### src/rtl/instr_fetch.sv
// Fetch stage: issues word requests to instruction memory and holds the fetched
// word in an instruction register feeding the decoder, with stall and redirect.
module instr_fetch #(
    parameter int          N         = 32,
    parameter logic [N-1:0] RESET_PC  = '0,
    parameter logic [31:0] NOP_INSTR = 32'h0000_0013
) (
    input  logic         clk,
    input  logic         rst_n,
    output logic         imem_req,
    output logic [N-1:0] imem_addr,
    input  logic         imem_ready,
    input  logic [31:0]  imem_rdata,
    input  logic         stall,
    input  logic         redirect,
    input  logic [N-1:0] redirect_pc,
    output logic [31:0]  instr,
    output logic [N-1:0] pc,
    output logic         instr_valid,
    output logic         control_override,
    output logic         fetch_fault,
    output logic [31:0]  instr_count
);

    typedef enum logic {
        REQ  = 1'b0,
        HOLD = 1'b1
    } state_t;

    state_t       state_q, state_d;
    logic [N-1:0] fetch_pc_q, fetch_pc_d;
    logic [31:0]  instr_q, instr_d;
    logic [N-1:0] pc_q, pc_d;
    logic         instr_valid_q, instr_valid_d;
    logic         fetch_fault_q, fetch_fault_d;
    logic [31:0]  instr_count_q, instr_count_d;

    logic [N-1:0] redirect_aligned;
    logic         redirect_misaligned;

    assign redirect_aligned    = {redirect_pc[N-1:2], 2'b00};
    assign redirect_misaligned = (redirect_pc[1:0] != 2'b00);

    always_comb begin
        state_d       = state_q;
        fetch_pc_d    = fetch_pc_q;
        instr_d       = instr_q;
        pc_d          = pc_q;
        instr_valid_d = instr_valid_q;
        fetch_fault_d = fetch_fault_q;
        instr_count_d = instr_count_q;

        unique case (state_q)
            REQ: begin
                // A redirect wins over a same-cycle memory response, which is dropped.
                if (redirect) begin
                    fetch_pc_d    = redirect_aligned;
                    fetch_fault_d = fetch_fault_q | redirect_misaligned;
                end else if (imem_ready) begin
                    instr_d       = imem_rdata;
                    pc_d          = fetch_pc_q;
                    instr_valid_d = 1'b1;
                    fetch_pc_d    = fetch_pc_q + N'(4);
                    state_d       = HOLD;
                end
            end
            HOLD: begin
                // Redirect squashes the held word without counting it as consumed.
                if (redirect) begin
                    fetch_pc_d    = redirect_aligned;
                    fetch_fault_d = fetch_fault_q | redirect_misaligned;
                    instr_d       = NOP_INSTR;
                    instr_valid_d = 1'b0;
                    state_d       = REQ;
                end else if (!stall) begin
                    instr_count_d = instr_count_q + 32'd1;
                    instr_d       = NOP_INSTR;
                    instr_valid_d = 1'b0;
                    state_d       = REQ;
                end
            end
            default: state_d = REQ;
        endcase
    end

    always_ff @(posedge clk) begin
        if (!rst_n) begin
            state_q       <= REQ;
            fetch_pc_q    <= RESET_PC;
            instr_q       <= NOP_INSTR;
            pc_q          <= RESET_PC;
            instr_valid_q <= 1'b0;
            fetch_fault_q <= 1'b0;
            instr_count_q <= '0;
        end else begin
            state_q       <= state_d;
            fetch_pc_q    <= fetch_pc_d;
            instr_q       <= instr_d;
            pc_q          <= pc_d;
            instr_valid_q <= instr_valid_d;
            fetch_fault_q <= fetch_fault_d;
            instr_count_q <= instr_count_d;
        end
    end

    assign imem_req         = (state_q == REQ) && rst_n;
    assign imem_addr        = fetch_pc_q;
    assign instr            = instr_q;
    assign pc               = pc_q;
    assign instr_valid      = instr_valid_q;
    assign control_override = ~instr_valid_q;
    assign fetch_fault      = fetch_fault_q;
    assign instr_count      = instr_count_q;

endmodule

### config.mk
export PLATFORM = ihp-sg13g2
export DESIGN_NAME = instr_fetch
export DESIGN_NICKNAME = d
export VERILOG_FILES = /design/src/rtl/instr_fetch.sv
export SDC_FILE = /design/constraint.sdc
export NUM_CORES = 1
export LEC_CHECK = 0
export BUFFER_PORTS_ARGS = -buffer_cell sg13g2_buf_2
export CORE_MARGIN = 20
export CORE_UTILIZATION = 40
export DETAILED_ROUTE_END_ITERATION = 7
export PLACE_DENSITY = 0.68
export RECOVER_POWER = 50
export SYNTH_ARGS = -nofsm -noshare
export SYNTH_HDL_FRONTEND = slang
export SYNTH_SLANG_ARGS = --single-unit
### constraint.sdc
create_clock -name clk -period 2.2 [get_ports clk]
set_clock_uncertainty 0.05 [all_clocks]
set_input_delay 0.11 -clock clk [delete_from_list [all_inputs] [get_ports clk]]
set_output_delay 0.11 -clock clk [all_outputs]
set_load 0.02 [all_outputs]
### ihp-sg13g2_excerpts/config.mk
# From ihp-sg13g2/config.mk (excerpt)
# The design's config.mk overrides what is set with ?=.
export DONT_USE_CELLS += \
sg13g2_lgcp_1 \
sg13g2_sighold \
sg13g2_slgcp_1 \
sg13g2_dfrbp_2
export MIN_ROUTING_LAYER    ?= Metal2
export MAX_ROUTING_LAYER    ?= Metal5
### ihp-sg13g2_excerpts/tech.lef
# From ihp-sg13g2/lef/sg13g2_tech.lef (excerpt)
LAYER Metal1
  TYPE ROUTING ;
  DIRECTION HORIZONTAL ;
  PITCH 0.42 ;
  WIDTH 0.16 ;
END Metal1
LAYER Metal2
  TYPE ROUTING ;
  DIRECTION VERTICAL ;
  PITCH 0.48 ;
  WIDTH 0.20 ;
END Metal2
LAYER Metal3
  TYPE ROUTING ;
  DIRECTION HORIZONTAL ;
  PITCH 0.42 ;
  WIDTH 0.20 ;
END Metal3
LAYER Metal4
  TYPE ROUTING ;
  DIRECTION VERTICAL ;
  PITCH 0.48 ;
  WIDTH 0.20 ;
END Metal4
LAYER Metal5
  TYPE ROUTING ;
  DIRECTION HORIZONTAL ;
  PITCH 0.42 ;
  WIDTH 0.20 ;
END Metal5
# From ihp-sg13g2/lef/sg13g2_stdcell.lef (excerpt)
SITE CoreSite
  CLASS CORE ;
  SIZE 0.48 BY 3.78 ;
END CoreSite
### ihp-sg13g2_excerpts/setRC.tcl
# From ihp-sg13g2/setRC.tcl (excerpt)
# Resistance in kohm and capacitance in pF, per um of wire. Final timing uses extracted values instead.
set_layer_rc -layer Metal2 -resistance 2.53519E-03 -capacitance 1.69121E-04
set_layer_rc -layer Metal3 -resistance 1.54329E-03 -capacitance 1.82832E-04
set_layer_rc -layer Metal4 -resistance 6.31424E-04 -capacitance 1.66454E-04
set_layer_rc -layer Metal5 -resistance 6.84051E-04 -capacitance 8.57431E-05
set_wire_rc -signal -resistance 2.07259E-03 -capacitance 1.73072E-04
set_wire_rc -clock -resistance 2.48603E-03 -capacitance 1.44812E-04
### ihp-sg13g2_excerpts/cells.lib
/* An excerpt, not the whole library; the values are those that the flow read. Cells: for some kinds
   of gate, the type with the most total area after synthesis of the first run. It also covers part
   of the worst setup path after synthesis of the first run. Delay tables are given for some arcs of
   that path, cut to the rows and columns near its slews and loads. Of an arc's conditions, only
   those that set its delay on the path are kept. Everything else is left out. */
/* ihp-sg13g2/lib/sg13g2_stdcell_typ_1p20V_25C.lib */
library (sg13g2_stdcell_typ_1p20V_25C) {
  delay_model : table_lookup;
  capacitive_load_unit (1,pf);
  leakage_power_unit : "1pW";
  time_unit : "1ns";
  voltage_unit : "1V";
  nom_temperature : 25;
  nom_voltage : 1.2;
  operating_conditions (sg13g2_stdcell_typ_1p20V_25C) {
    process : 1;
    temperature : 25;
    voltage : 1.2;
  }
  lu_table_template (TIMING_DELAY_7x7ds1) {
    variable_1 : input_net_transition;
    variable_2 : total_output_net_capacitance;
  }
  cell (sg13g2_a21oi_1) {
    area : 9.072;
    cell_leakage_power : 114.477;
    pin (Y) {
      direction : "output";
      function : "!((A1*A2)+B1)";
      timing () {
        related_pin : "A2";
        timing_sense : negative_unate;
        timing_type : combinational;
        cell_rise (TIMING_DELAY_7x7ds1) {
          index_1 ("0.0186, 0.0966, 0.174");
          index_2 ("0.001, 0.0234");
          values ( \
            "0.0549455, 0.186451", \
            "0.0831245, 0.219637", \
            "0.100136, 0.247476" \
          );
        }
      }
    }
    pin (A1) {
      direction : "input";
      capacitance : 0.00301392;
      rise_capacitance : 0.00298592;
      fall_capacitance : 0.00304192;
    }
    pin (A2) {
      direction : "input";
      capacitance : 0.00304949;
      rise_capacitance : 0.00309582;
      fall_capacitance : 0.00300316;
    }
    pin (B1) {
      direction : "input";
      capacitance : 0.00287829;
      rise_capacitance : 0.0029488;
      fall_capacitance : 0.00280779;
    }
  }
  cell (sg13g2_buf_4) {
    area : 14.5152;
    pin (X) {
      direction : "output";
      function : "A";
      timing () {
        related_pin : "A";
        timing_sense : positive_unate;
        timing_type : combinational;
        cell_fall (TIMING_DELAY_7x7ds1) {
          index_1 ("0.0186, 0.0966");
          index_2 ("0.001, 0.0936");
          values ( \
            "0.0624446, 0.126646", \
            "0.0998451, 0.165055" \
          );
        }
      }
    }
    pin (A) {
      direction : "input";
      capacitance : 0.00370215;
      rise_capacitance : 0.0038592;
      fall_capacitance : 0.00354511;
    }
  }
  cell (sg13g2_dfrbpq_1) {
    area : 48.9888;
    cell_leakage_power : 510.516;
    pin (Q) {
      direction : "output";
      function : "IQ";
      timing () {
        related_pin : "CLK";
        timing_sense : non_unate;
        timing_type : rising_edge;
        cell_rise (TIMING_DELAY_7x7ds1) {
          index_1 ("0.0186, 0.0966");
          index_2 ("0.001, 0.0234, 0.039, 0.0648");
          values ( \
            "0.156312, 0.221556, 0.264872, 0.336742", \
            "0.193883, 0.259702, 0.303134, 0.374646" \
          );
        }
      }
    }
    pin (CLK) {
      direction : "input";
      capacitance : 0.00276968;
      rise_capacitance : 0.00296935;
      fall_capacitance : 0.00253673;
    }
    pin (D) {
      direction : "input";
      capacitance : 0.00141962;
      rise_capacitance : 0.00140953;
      fall_capacitance : 0.00142972;
    }
    pin (RESET_B) {
      direction : "input";
      capacitance : 0.00508666;
      rise_capacitance : 0.00509659;
      fall_capacitance : 0.00507838;
    }
    ff (IQ,IQN) {
      clear : "RESET_B'";
      clocked_on : "CLK";
      next_state : "D";
    }
  }
  cell (sg13g2_nand2_1) {
    area : 7.2576;
    cell_leakage_power : 81.2456;
    pin (Y) {
      direction : "output";
      function : "!(A*B)";
    }
    pin (A) {
      direction : "input";
      capacitance : 0.00288593;
      rise_capacitance : 0.00292764;
      fall_capacitance : 0.00284422;
    }
    pin (B) {
      direction : "input";
      capacitance : 0.00297812;
      rise_capacitance : 0.00309603;
      fall_capacitance : 0.0028602;
    }
  }
  cell (sg13g2_nand4_1) {
    area : 10.8864;
    pin (Y) {
      direction : "output";
      function : "!(A*B*C*D)";
      timing () {
        related_pin : "A";
        timing_sense : negative_unate;
        timing_type : combinational;
        cell_fall (TIMING_DELAY_7x7ds1) {
          index_1 ("0.0186, 0.0966, 0.174");
          index_2 ("0.001, 0.0234, 0.039");
          values ( \
            "0.0571422, 0.23621, 0.358715", \
            "0.0832838, 0.269501, 0.392465", \
            "0.101703, 0.302745, 0.426483" \
          );
        }
      }
    }
    pin (A) {
      direction : "input";
      capacitance : 0.00287103;
      rise_capacitance : 0.00290247;
      fall_capacitance : 0.00283958;
    }
    pin (B) {
      direction : "input";
      capacitance : 0.00301034;
      rise_capacitance : 0.00310698;
      fall_capacitance : 0.00291369;
    }
    pin (C) {
      direction : "input";
      capacitance : 0.00302907;
      rise_capacitance : 0.00313842;
      fall_capacitance : 0.00291972;
    }
    pin (D) {
      direction : "input";
      capacitance : 0.00299934;
      rise_capacitance : 0.00312127;
      fall_capacitance : 0.00287742;
    }
  }
  cell (sg13g2_nor2_1) {
    area : 7.2576;
    cell_leakage_power : 82.9235;
    pin (Y) {
      direction : "output";
      function : "!(A+B)";
    }
    pin (A) {
      direction : "input";
      capacitance : 0.00304068;
      rise_capacitance : 0.00301218;
      fall_capacitance : 0.00306918;
    }
    pin (B) {
      direction : "input";
      capacitance : 0.00291906;
      rise_capacitance : 0.00299277;
      fall_capacitance : 0.00284534;
    }
  }
  cell (sg13g2_nor4_2) {
    area : 21.7728;
    pin (Y) {
      direction : "output";
      function : "!(A+B+C+D)";
      timing () {
        related_pin : "B";
        timing_sense : negative_unate;
        timing_type : combinational;
        cell_rise (TIMING_DELAY_7x7ds1) {
          index_1 ("0.0186, 0.0966, 0.174");
          index_2 ("0.001, 0.0468, 0.078");
          values ( \
            "0.106402, 0.381209, 0.565723", \
            "0.131772, 0.407908, 0.592791", \
            "0.148284, 0.429142, 0.614416" \
          );
        }
      }
    }
    pin (A) {
      direction : "input";
      capacitance : 0.00575888;
      rise_capacitance : 0.00569235;
      fall_capacitance : 0.0058254;
    }
    pin (B) {
      direction : "input";
      capacitance : 0.00571716;
      rise_capacitance : 0.00569981;
      fall_capacitance : 0.0057345;
    }
    pin (C) {
      direction : "input";
      capacitance : 0.00567206;
      rise_capacitance : 0.00570015;
      fall_capacitance : 0.00564397;
    }
    pin (D) {
      direction : "input";
      capacitance : 0.00553397;
      rise_capacitance : 0.00571868;
      fall_capacitance : 0.00534926;
    }
  }
  cell (sg13g2_xor2_1) {
    area : 14.5152;
    cell_leakage_power : 184.817;
    pin (X) {
      direction : "output";
      function : "(A^B)";
      timing () {
        related_pin : "B";
        timing_sense : positive_unate;
        timing_type : combinational;
        when : "!A";
        cell_fall (TIMING_DELAY_7x7ds1) {
          index_1 ("0.0186, 0.0966, 0.174");
          index_2 ("0.001, 0.0234, 0.039");
          values ( \
            "0.0809645, 0.141876, 0.177067", \
            "0.112178, 0.174534, 0.210026", \
            "0.133433, 0.197358, 0.233275" \
          );
        }
      }
    }
    pin (A) {
      direction : "input";
      capacitance : 0.00574527;
      rise_capacitance : 0.00581365;
      fall_capacitance : 0.00567688;
    }
    pin (B) {
      direction : "input";
      capacitance : 0.00513561;
      rise_capacitance : 0.00521677;
      fall_capacitance : 0.00505445;
    }
  }
}
# The excerpt's cells in the synthesized netlist of the first run
[synth_cell_usage]
columns = ["lib_cell", "count", "total_area_um2"]
rows = [
  ["dfrbpq_1", 127, 6221.6],
  ["a21oi_1", 69, 626.0],
  ["nand2_1", 77, 558.8],
  ["nor2_1", 75, 544.3],
  ["xor2_1", 30, 435.5],
  ["nand4_1", 22, 239.5],
  ["buf_4", 5, 72.6],
  ["nor4_2", 1, 21.8],
  ["other types (27)", 234, 2379.4],
  ["all cells", 640, 11099.4],
]

# Cell delays on the worst setup path before layout of the first run
# OpenSTA, ideal clock, no wires.
[synth_launch]
path_type = "register to register"
launch_clk_at_ns = 0.0000
[synth_arcs]
columns = ["lib_cell", "arc", "edges", "input_slew_ns", "fanout", "load_cap_pF", "arc_delay_ns", "t_out_ns"]
rows = [
  ["dfrbpq_1", "CLK -> Q", "rise -> rise", 0.0000, 2, 0.0287, 0.2272, 0.2272],
  ["buf_8", "A -> X", "rise -> rise", 0.1244, 6, 0.0202, 0.1102, 0.3374],
  ["nand4_1", "A -> Y", "rise -> fall", 0.0286, 1, 0.0036, 0.0809, 0.4184],
  ["buf_4", "A -> X", "fall -> fall", 0.0934, 6, 0.0220, 0.1131, 0.5315],
  ["nor4_2", "B -> Y", "fall -> rise", 0.0339, 4, 0.0181, 0.2139, 0.7453],
  ["buf_8", "A -> X", "rise -> rise", 0.2139, 10, 0.0299, 0.1394, 0.8847],
  ["nand4_1", "B -> Y", "rise -> fall", 0.0372, 1, 0.0050, 0.1099, 0.9946],
  ["xor2_1", "B -> X", "fall -> fall", 0.1124, 1, 0.0030, 0.1221, 1.1167],
  ["a21oi_1", "A2 -> Y", "fall -> rise", 0.0553, 1, 0.0014, 0.0706, 1.1873],
]
[synth_capture]
arrival_ns = 1.1873
required_ns = 2.0263
setup_slack_ns = 0.8390

==> flow_metrics.py, run 1 <==
metrics = {
    "flow_run": {
        "drv_cap": 0,
    },
    "power": {
        "p_leak_nw": 776,
        "power.density_nw_per_um2": 414,
        "ir_drop_mv": 8.37,
    },
    "drt": {
        "drt_iter0_drc": 359,
        "drc": 0,
        "wl_metal3_um": 11500,
        "ant_nets": 0,
        "vias_per_cell": 5.20,
        "wl_metal4_um": 530,
        "wl_um": 27400,
        "top_layer_used": "Metal4",
        "wl_per_cell_um": 25.2,
        "dr.pass1.iters": 4,
        "vias": 5656,
        "metal2Wirelength_um": 15400,
    },
    "setup_path": {
        "reg2reg_slack_ns": 0.53,
        "r2r_start": "state_q$_SDFF_PN0_",
        "cp-start-kind": "flop",
        "cpMaxStageDelayCell": "dlygate4sd3_1",
        "required_ns": 2.39,
        "critPathMaxStageDelay_ns": 0.39,
        "cp_num_buf_inv": 2,
        "reg2reg_depth": 6,
        "critical_path.top_delay_family": "simple AND/OR/NAND/NOR gates",
        "worstPathMaxFanout": 8,
        "r2r-end": "instr[1]$_SDFFE_PN1P_",
        "arrival_ns": 1.86,
        "cp_num_cells": 6,
        "crit_chain": "nor2b_1, nand2_1, buf_4, nor2_1, o21ai_1, dlygate4sd3_1",
        "end_kind": "flop",
        "crit_type": "reg -> reg",
    },
    "finish": {
        "fill_cells": 1472,
        "nets": 1157,
        "final_cells": 1087,
        "drive_gt1_frac": 0.123,
        "syn2layout_area_growth_pct": 45.5,
        "diodes": 0,
        "stdcell_area_um2": 16200,
        "post-route-util": 0.598,
    },
    "hold_path": {
        "hold_path_class": "in -> reg",
        "hold-path-endpoint": "state_q$_SDFF_PN0_",
        "hold-path-cell-count": 4,
        "min_from": "imem_ready",
    },
    "global_routing": {
        "antenna_found_initial": 0,
        "grt_max_degree": 17,
        "grt_pass1_wl_um": 41500,
        "grtUsageTotal": 0.0868,
        "overflow": 0,
        "grt_pass1_vias": 5838,
    },
    "timing": {
        "fin_tns_setup_ns": 0,
        "worst_slew_pin_slew_ns": 0.438,
        "rsz0062_at_grt": "no",
        "max_slew_margin": 0.825,
        "max_freq_mhz": 601,
        "slew_viol_final": 0,
        "fin_crit_sh": 0.757,
        "period_needed_ns": 1.67,
        "setup_viol": 0,
        "drv_fanout": 1,
        "finalHoldViolCount": 0,
        "fin_hold_ws_ns": 0.0390,
    },
    "die": {
        "fp-row-count": 43,
        "io_pins": 201,
        "die-area_um2": 42700,
        "n_tap_cell": 0,
        "die_y_um": 207,
        "core_area_um2": 27000,
        "dieWidth_um": 207,
        "initial_core_util": 0.411,
    },
    "placement": {
        "gp_congestion": 0.544,
        "detailed_place.area_um2": 13800,
        "place_hpwl_um": 20900,
        "dpl.cell_count": 969,
        "portBuffers": 196,
    },
    "logic_synthesis": {
        "synthesis.area_um2": 11100,
        "syn_avg_cell_area_um2": 17.3,
        "syn_inst": 640,
        "ys_seq_area_frac": 0.561,
        "synth_warnings": 1,
        "synth_seq_cells": 127,
        "synth_cell_type_count": 35,
    },
    "clock_tree": {
        "numCtsBuffers": 49,
        "clockRootBuffer": "buf_8",
        "cts_resized": 0,
        "worstSkewPairLatency_ns": 0.36,
        "h-tree-depth": 5,
        "cts_tree": "built",
        "clk_pin_slew_ns": 0.02,
        "cts_sinks": 127,
        "clock_path_buffers": 3,
    },
    "outcome": {
        "status": "complete, but fails checks",
        "violations": "fanout limit",
    },
}
## worst max path at each step
| stage | start | end | slack (ns) |
|---|---|---|---|
| finish | state_q$_SDFF_PN0_ | instr[1]$_SDFFE_PN1P_ | 0.53 |
| global route | imem_addr[2]$_SDFFE_PN0P_ | imem_addr[29]$_SDFFE_PN0P_ | 0.40 |
| CTS | state_q$_SDFF_PN0_ | instr[1]$_SDFFE_PN1P_ | 0.53 |
| detailed placement | imem_addr[2]$_SDFFE_PN0P_ | imem_addr[29]$_SDFFE_PN0P_ | 0.53 |
| global placement | imem_addr[2]$_SDFFE_PN0P_ | imem_addr[29]$_SDFFE_PN0P_ | 0.58 |
| floorplan | imem_addr[2]$_SDFFE_PN0P_ | imem_addr[27]$_SDFFE_PN0P_ | 0.84 |
## per-layer routing
metal	global-route usage	up-vias
Metal2	0.228	2536
Metal4	0.00231	0
Metal3	0.128	80
Metal5	0	-
Metal1	-	3040
## report_power, final
part	switching, mW	internal (mW)
Clock	0.853	2.15
Combinational	0.233	0.180
Sequential	0.0460	3.22
## cell usage in the layout, fill, tap and decap left out, types with 2 or more instances in the layout
master	n
a22oi_1	29
nor2_2	2
nand2b_2	2
mux2_1	6
tielo	4
nor2b_1	6
or2_1	3
xnor2_1	16
and4_1	3
or3_1	7
buf_2	72
dlygate4sd3_1	68
inv_1	12
a21oi_1	69
nor3_2	5
and2_1	20
buf_16	16
o21ai_1	32
xor2_1	30
nand2b_1	2
tiehi	127
nor3_1	8
nand4_1	22
nand3_1	20
buf_1	179
nor2_1	75
buf_8	33
dfrbpq_1	127
nor4_1	4
nand2_1	77
and3_1	5
## cell families (layout without fill, tap and decap cells)
family          after synthesis  after routing  synth area share
other cells                   2            131           0.00131
buf+inv                      63            381            0.0479
flops                       127            127             0.561
xor+xnor                     46             46            0.0602
mux                           6              6           0.00981
compound gates              132            132             0.114
simple gates                264            264             0.207
## flip-flops by register name (all words and copies together) (netlist names)
register / count
fetch_fault: 1
imem_addr: 30
instr: 32
instr_count: 32
instr_valid: 1
pc: 30
state_q: 1
## synthesized netlist by cell type
library cell,instances,area share
buf_8,3,0.0064
or2_2,1,0.00098
nor4_2,1,0.0020
o21ai_1,32,0.026
or3_1,7,0.0080
buf_1,39,0.026
and3_1,5,0.0057
buf_4,5,0.0065
nand3b_1,1,0.0011
tiehi,1,0.00065
and4_1,3,0.0039
nor4_1,4,0.0039
xor2_1,30,0.039
tielo,1,0.00065
nand2b_2,2,0.0026
buf_2,5,0.0041
nor3_2,5,0.0074
or2_1,3,0.0025
a221oi_1,1,0.0013
nand2b_1,2,0.0016
nor2_2,2,0.0020
nand3_1,20,0.016
a21oi_1,69,0.056
and2_1,20,0.016
nand4_1,22,0.022
nand2_1,77,0.050
a22oi_1,29,0.028
dfrbpq_1,127,0.56
nor2b_1,6,0.0049
mux2_1,6,0.0098
nor3_1,8,0.0065
nor2_1,75,0.049
inv_1,11,0.0054
a21oi_2,1,0.0013
xnor2_1,16,0.021
## metrics by stage
stage / setup slack [ns] / total power, mW
global placement: 0.582 / 3.63
finish: 0.535 / 6.68
floorplan: 0.839 / 3.47
CTS: 0.527 / 6.73
global route: 0.397 / 6.90
detailed placement: 0.534 / 3.63
## timing repair
action | in CTS | in global routing
hold buffers | 68 | 0
setup buffers | 0 | 0
hold endpoints to repair | 64 | 0
## tightest hold or removal path: stages
cell	delay, ns
buf_2	0.07
nor2b_1	0.13
a21oi_1	0.07
nor3_1	0.04
## layout make-up
class                   instances  area, um^2  area share
flip-flops and latches        127        6220       0.385
multi-input cells             448        4330       0.268
repair buffers                320        3080       0.191
clock buffers                  49        1500      0.0931
tie cells                     131         951      0.0589
inverters                      11        59.9     0.00371
clock inverters                 1        5.44    0.000337
Power figures use the tool's default switching activity.
==> inputs of run 2 (changes only) <==
==> constraint.sdc (replaced) <==
create_clock -name clk -period 1.7 [get_ports clk]
set_clock_uncertainty 0.05 [all_clocks]
set_input_delay 0.085 -clock clk [delete_from_list [all_inputs] [get_ports clk]]
set_output_delay 0.085 -clock clk [all_outputs]
set_load 0.02 [all_outputs]
==> run 2 against run 1 <==
The flow still finishes with violations (fanout limit). Combinational power rose by 33%. Via count rose by 3.0%. Sequential share of layout area fell by 0.29 points. Setup slack got worse by 0.34 ns. Sequential power rose by 29%. Hold slack improved by 0.015 ns. Utilization rose by 0.46 points. Non-clock buffer count rose by 14. Critical path type unchanged. Critical endpoint is now imem_addr[28]$_SDFFE_PN0P_. Largest power group unchanged.
==> flow_metrics.py, run 2 (synthesis results as in run 1) <==
metrics = {
    "timing": {
        "drv_fanout": 1,
        "setup_viol": 0,
        "rsz0062_at_grt": "no",
        "period_needed_ns": 1.51,
        "fin_tns_setup_ns": 0,
        "slew_viol_final": 0,
        "max_slew_margin": 0.842,
        "fin_ws_ns": 0.191,
        "finalHoldViolCount": 0,
        "fin_crit_sh": 0.888,
        "worst_slew_pin_slew_ns": 0.397,
        "max_freq_mhz": 662,
    },
    "die": {
        "initial_core_util": 0.411,
        "die_y_um": 207,
        "die-area_um2": 42700,
        "io_pins": 201,
        "core_area_um2": 27000,
        "dieWidth_um": 207,
        "n_tap_cell": 0,
        "fp-row-count": 43,
    },
    "outcome": {
        "violations": "fanout limit",
        "status": "complete, but fails checks",
    },
    "setup_path": {
        "crit_type": "reg -> reg",
        "worstSetupStartpoint": "imem_addr[7]$_SDFFE_PN0P_",
        "r2r_start": "imem_addr[7]$_SDFFE_PN0P_",
        "worstPathMaxFanout": 6,
        "required_ns": 1.90,
        "cp-start-kind": "flop",
        "arrival_ns": 1.71,
        "end_kind": "flop",
    },
    "finish": {
        "final_common_cell": "buf_1",
        "drive_gt1_frac": 0.121,
        "syn2layout_area_growth_pct": 46.6,
        "diodes": 0,
        "nets": 1171,
        "fill_cells": 1463,
        "final_cell_mix": "buf_1, dfrbpq_1, tiehi",
    },
    "hold_path": {
        "hold_path_class": "in -> reg",
        "min_from": "redirect",
    },
    "drt": {
        "wl_per_cell_um": 25.3,
        "wl_um": 27900,
        "vias": 5825,
        "drt_iter0_drc": 302,
        "ant_nets": 0,
        "vias_per_cell": 5.29,
        "dr.pass1.iters": 4,
        "drc": 0,
    },
    "power": {
        "ir_drop_mv": 12.3,
        "p_leak_nw": 771,
        "power.density_nw_per_um2": 533,
        "p_comb_frac": 0.063,
        "internal-power_mw": 7.19,
        "seqPwrFrac": 0.487,
        "switchingPower_mw": 1.48,
        "switching_share": 0.170,
        "clockPowerShare": 0.450,
    },
    "clock_tree": {
        "h-tree-depth": 5,
        "clk_pin_slew_ns": 0.02,
        "clock_path_buffers": 3,
        "numCtsBuffers": 49,
        "clockRootBuffer": "buf_8",
        "cts_tree": "built",
        "post_cts.repair.setup_buffers": 0,
        "worstSkewPairLatency_ns": 0.37,
        "cts_sinks": 127,
    },
    "global_routing": {
        "antenna_found_initial": 0,
        "overflow": 0,
        "grt_pass1_wl_um": 42400,
        "grt_max_degree": 17,
        "grt_pass1_vias": 5987,
        "grtUsageTotal": 0.0885,
    },
    "placement": {
        "post-place-ws_ns": 0.193,
        "portBuffers": 196,
        "place_hpwl_um": 21000,
        "gp_congestion": 0.544,
    },
    "flow_run": {
        "drv_cap": 0,
    },
}
## run 2: changes by cell type in the layout (fill, tap and decap cells not counted)
| cell | delta |
|---|---|
| buf_1 | +11 |
| dlygate4sd3_1 | +3 |
| nand2b_2 | -1 |
| nand2b_1 | +1 |
## run 2: what timing repair did
item | in CTS | in global routing
endpoints found under the hold margin | 68 | 0
resized for setup | 0 | 0
hold buffers | 71 | 0
## run 2: per-stage QoR
step | util | total power, mW | hold slack, ns | area (um^2) | std cells
3_5_place_dp | 0.513 | 4.71 | 0.221 | 13800 | 980
3_3_place_gp | 0.513 | 4.70 | 0.217 | 13800 | 980
5_1_grt | 0.603 | 8.92 | 0.0493 | 16300 | 1101
4_1_cts | 0.612 | 8.72 | 0.0327 | 16500 | 1101
2_1_floorplan | - | 4.49 | 0.145 | 12000 | 769
6_report | 0.603 | 8.67 | 0.0542 | 16300 | 1101
## run 2: final cells by class
type	instances	area, um^2	area share
clock buffer	49	1500	0.0924
clock inverter	1	5.44	0.000334
inverter	11	59.9	0.00368
multi-input combinational	448	4330	0.266
sequential	127	6220	0.382
tie	131	951	0.0584
timing repair buffer	334	3210	0.197
## run 2: path summary, 6_finish.rpt
path / to / slack (ns) / cells after the start
worst min-delay path: imem_addr[14]$_SDFFE_PN0P_ / 0.05 / 4
worst max register to register: imem_addr[28]$_SDFFE_PN0P_ / 0.19 / 6
worst min register to register: pc[22]$_SDFFE_PN0P_ / 0.24 / 2
worst max-delay path: imem_addr[28]$_SDFFE_PN0P_ / 0.19 / 6
## run 2: worst max-delay path, stage by stage, from the launching register on
cell	delay, ns
dfrbpq_1	0.22
nand3_1	0.22
nor4_2	0.33
buf_1	0.19
nand4_1	0.16
xor2_1	0.14
a21oi_1	0.08
## run 2: power by group through the flow
stage / logic [mW] / registers (mW) / clock network [mW]
floorplan: 0.200 / 4.29 / 0
global placement: 0.452 / 4.25 / 0
detailed placement: 0.455 / 4.25 / 0
CTS: 0.562 / 4.22 / 3.94
global route: 0.603 / 4.23 / 4.09
finish: 0.548 / 4.22 / 3.90
## run 2: metal layers
layer   part of all wire  wire length (um)  global-route usage
Metal3              0.41             11600               0.128
Metal5                 0                 0                   0
Metal2              0.55             15400               0.236
Metal4             0.033               927             0.00252
==> inputs of run 3 (changes only) <==
--- a/config.mk
+++ b/config.mk
@@ -8,6 +8,7 @@
 export BUFFER_PORTS_ARGS = -buffer_cell sg13g2_buf_2
 export CORE_MARGIN = 20
 export CORE_UTILIZATION = 40
+export CTS_BUF_LIST = sg13g2_buf_16
 export DETAILED_ROUTE_END_ITERATION = 7
 export PLACE_DENSITY = 0.68
 export RECOVER_POWER = 50
==> run 3 against run 2 <==
The run still ends with fanout limit unresolved. Utilization up 2.3 points. Maximum frequency down 1.8%. Design area up 3.8%. Non-clock buffer count down 6. First-iteration DRC count down 6.0%.
==> flow_metrics.py, run 3 (synthesis results as in run 1) <==
metrics = {
    "hold_path": {
        "hold_path_class": "in -> reg",
        "hold-path-cell-count": 3,
        "min_from": "rst_n",
        "hold-path-endpoint": "imem_addr[7]$_SDFFE_PN0P_",
    },
    "setup_path": {
        "required_ns": 1.80,
        "cp-start-kind": "input port",
        "crit_type": "in -> reg",
        "cp_num_cells": 8,
        "worstPathMaxFanout": 7,
        "crit_chain": "dlygate4sd3_1, buf_2, nand2b_1, nor3_2, nand4_1, buf_1, or3_1, a21oi_1",
        "cpMaxStageDelayCell": "dlygate4sd3_1",
        "critPathMaxStageDelay_ns": 0.37,
        "arrival_ns": 1.64,
        "end_kind": "flop",
        "reg2reg_depth": 6,
        "r2r_start": "state_q$_SDFF_PN0_",
        "cp_num_buf_inv": 3,
        "r2r-end": "instr_count[29]$_SDFFE_PN0P_",
        "critical_path.top_delay_family": "simple AND/OR/NAND/NOR gates",
        "reg2reg_slack_ns": 0.20,
    },
    "die": {
        "core_area_um2": 27000,
        "die_y_um": 207,
        "fp-row-count": 43,
        "dieWidth_um": 207,
        "n_tap_cell": 0,
        "io_pins": 201,
        "initial_core_util": 0.411,
        "die-area_um2": 42700,
    },
    "clock_tree": {
        "numCtsBuffers": 49,
        "worstSkewPairLatency_ns": 0.28,
        "cts_sinks": 127,
        "clk_pin_slew_ns": 0.02,
        "cts_resized": 0,
        "h-tree-depth": 5,
        "cts_tree": "built",
        "clock_path_buffers": 3,
        "clockRootBuffer": "buf_16",
    },
    "drt": {
        "drt_iter0_drc": 284,
        "dr.pass1.iters": 4,
        "vias": 5719,
        "ant_nets": 0,
        "wl_per_cell_um": 25.3,
        "wl_um": 27700,
        "vias_per_cell": 5.22,
        "drc": 0,
    },
    "placement": {
        "portBuffers": 196,
        "dpl.cell_count": 980,
        "post-place-ws_ns": 0.193,
        "place_hpwl_um": 21000,
        "gp_congestion": 0.544,
    },
    "finish": {
        "final_common_cell": "buf_1",
        "final_cell_mix": "buf_1, dfrbpq_1, tiehi",
        "drive_gt1_frac": 0.121,
        "final_cells": 1095,
        "syn2layout_area_growth_pct": 52.2,
        "diodes": 0,
        "nets": 1165,
        "fill_cells": 1407,
    },
    "outcome": {
        "violations": "fanout limit",
        "status": "complete, but fails checks",
    },
    "timing": {
        "fin_tns_setup_ns": 0,
        "fin_crit_sh": 0.904,
        "rsz0062_at_grt": "no",
        "worst_slew_pin_slew_ns": 0.395,
        "fin_ws_ns": 0.162,
        "max_freq_mhz": 650,
        "finalHoldViolCount": 0,
        "setup_viol": 0,
        "fin_hold_ws_ns": 0.0349,
        "drv_fanout": 1,
        "period_needed_ns": 1.54,
        "max_slew_margin": 0.842,
        "slew_viol_final": 0,
    },
    "power": {
        "p_leak_nw": 754,
        "power_mw": 10.3,
        "ir_drop_mv": 6.52,
        "power.density_nw_per_um2": 608,
    },
    "flow_run": {
        "drv_cap": 0,
    },
    "global_routing": {
        "grt_max_degree": 17,
        "grtUsageTotal": 0.0878,
        "grt_pass1_vias": 5977,
        "overflow": 0,
        "antenna_found_initial": 0,
        "grt_pass1_wl_um": 42100,
    },
}
## run 3: cell count changes in the layout (fill, tap and decap cells not counted)
cell           delta
dlygate4sd3_1     -6
buf_8            -33
buf_16           +33
## run 3: where the power goes
part	internal (mW)	switching, mW
clock network	4.17	1.34
logic	0.232	0.304
registers	4.17	0.0565
## run 3: worst min-delay path, stage by stage
cell and delay (ns):
buf_2 0.08, inv_1 0.10, nor2_1 0.06
## run 3: worst max path at each step
stage	endpoint	start	slack, ns
global route	instr_count[29]$_SDFFE_PN0P_	instr_count[20]$_SDFFE_PN0P_	0.05
finish	instr_count[29]$_SDFFE_PN0P_	stall	0.16
global placement	instr_count[29]$_SDFFE_PN0P_	instr_count[14]$_SDFFE_PN0P_	0.22
floorplan	imem_addr[27]$_SDFFE_PN0P_	imem_addr[2]$_SDFFE_PN0P_	0.34
detailed placement	instr_count[29]$_SDFFE_PN0P_	instr_count[20]$_SDFFE_PN0P_	0.19
CTS	instr_count[29]$_SDFFE_PN0P_	instr_count[20]$_SDFFE_PN0P_	0.19
## run 3: area by class of cell
type / instances / area, um^2 / share of cell area
clock inverters: 1 / 5.44 / 0.000322
tie cells: 131 / 951 / 0.0563
inverters: 11 / 59.9 / 0.00354
multi-input cells: 448 / 4330 / 0.256
repair buffers: 328 / 3110 / 0.184
clock buffers: 49 / 2220 / 0.132
flip-flops and latches: 127 / 6220 / 0.368
## run 3: timing repair
action / in CTS / in global routing
hold buffers: 65 / 0
setup buffers: 0 / 0
endpoints found under the hold margin: 64 / 0
endpoints found under the setup margin: 0 / 0
## run 3: stage by stage
step                area [um^2]  utilization
finish                    16900        0.626
global route              16900        0.626
CTS                       17100        0.634
detailed placement        13800        0.513
global placement          13800        0.513
floorplan                 12000            -
## run 3: layer usage
metal	vias to the layer above	track usage	wire, um
Metal1	3071	-	-
Metal2	2588	0.229	15700
Metal3	60	0.131	11600
Metal4	0	0.00252	423
Metal5	-	0	0
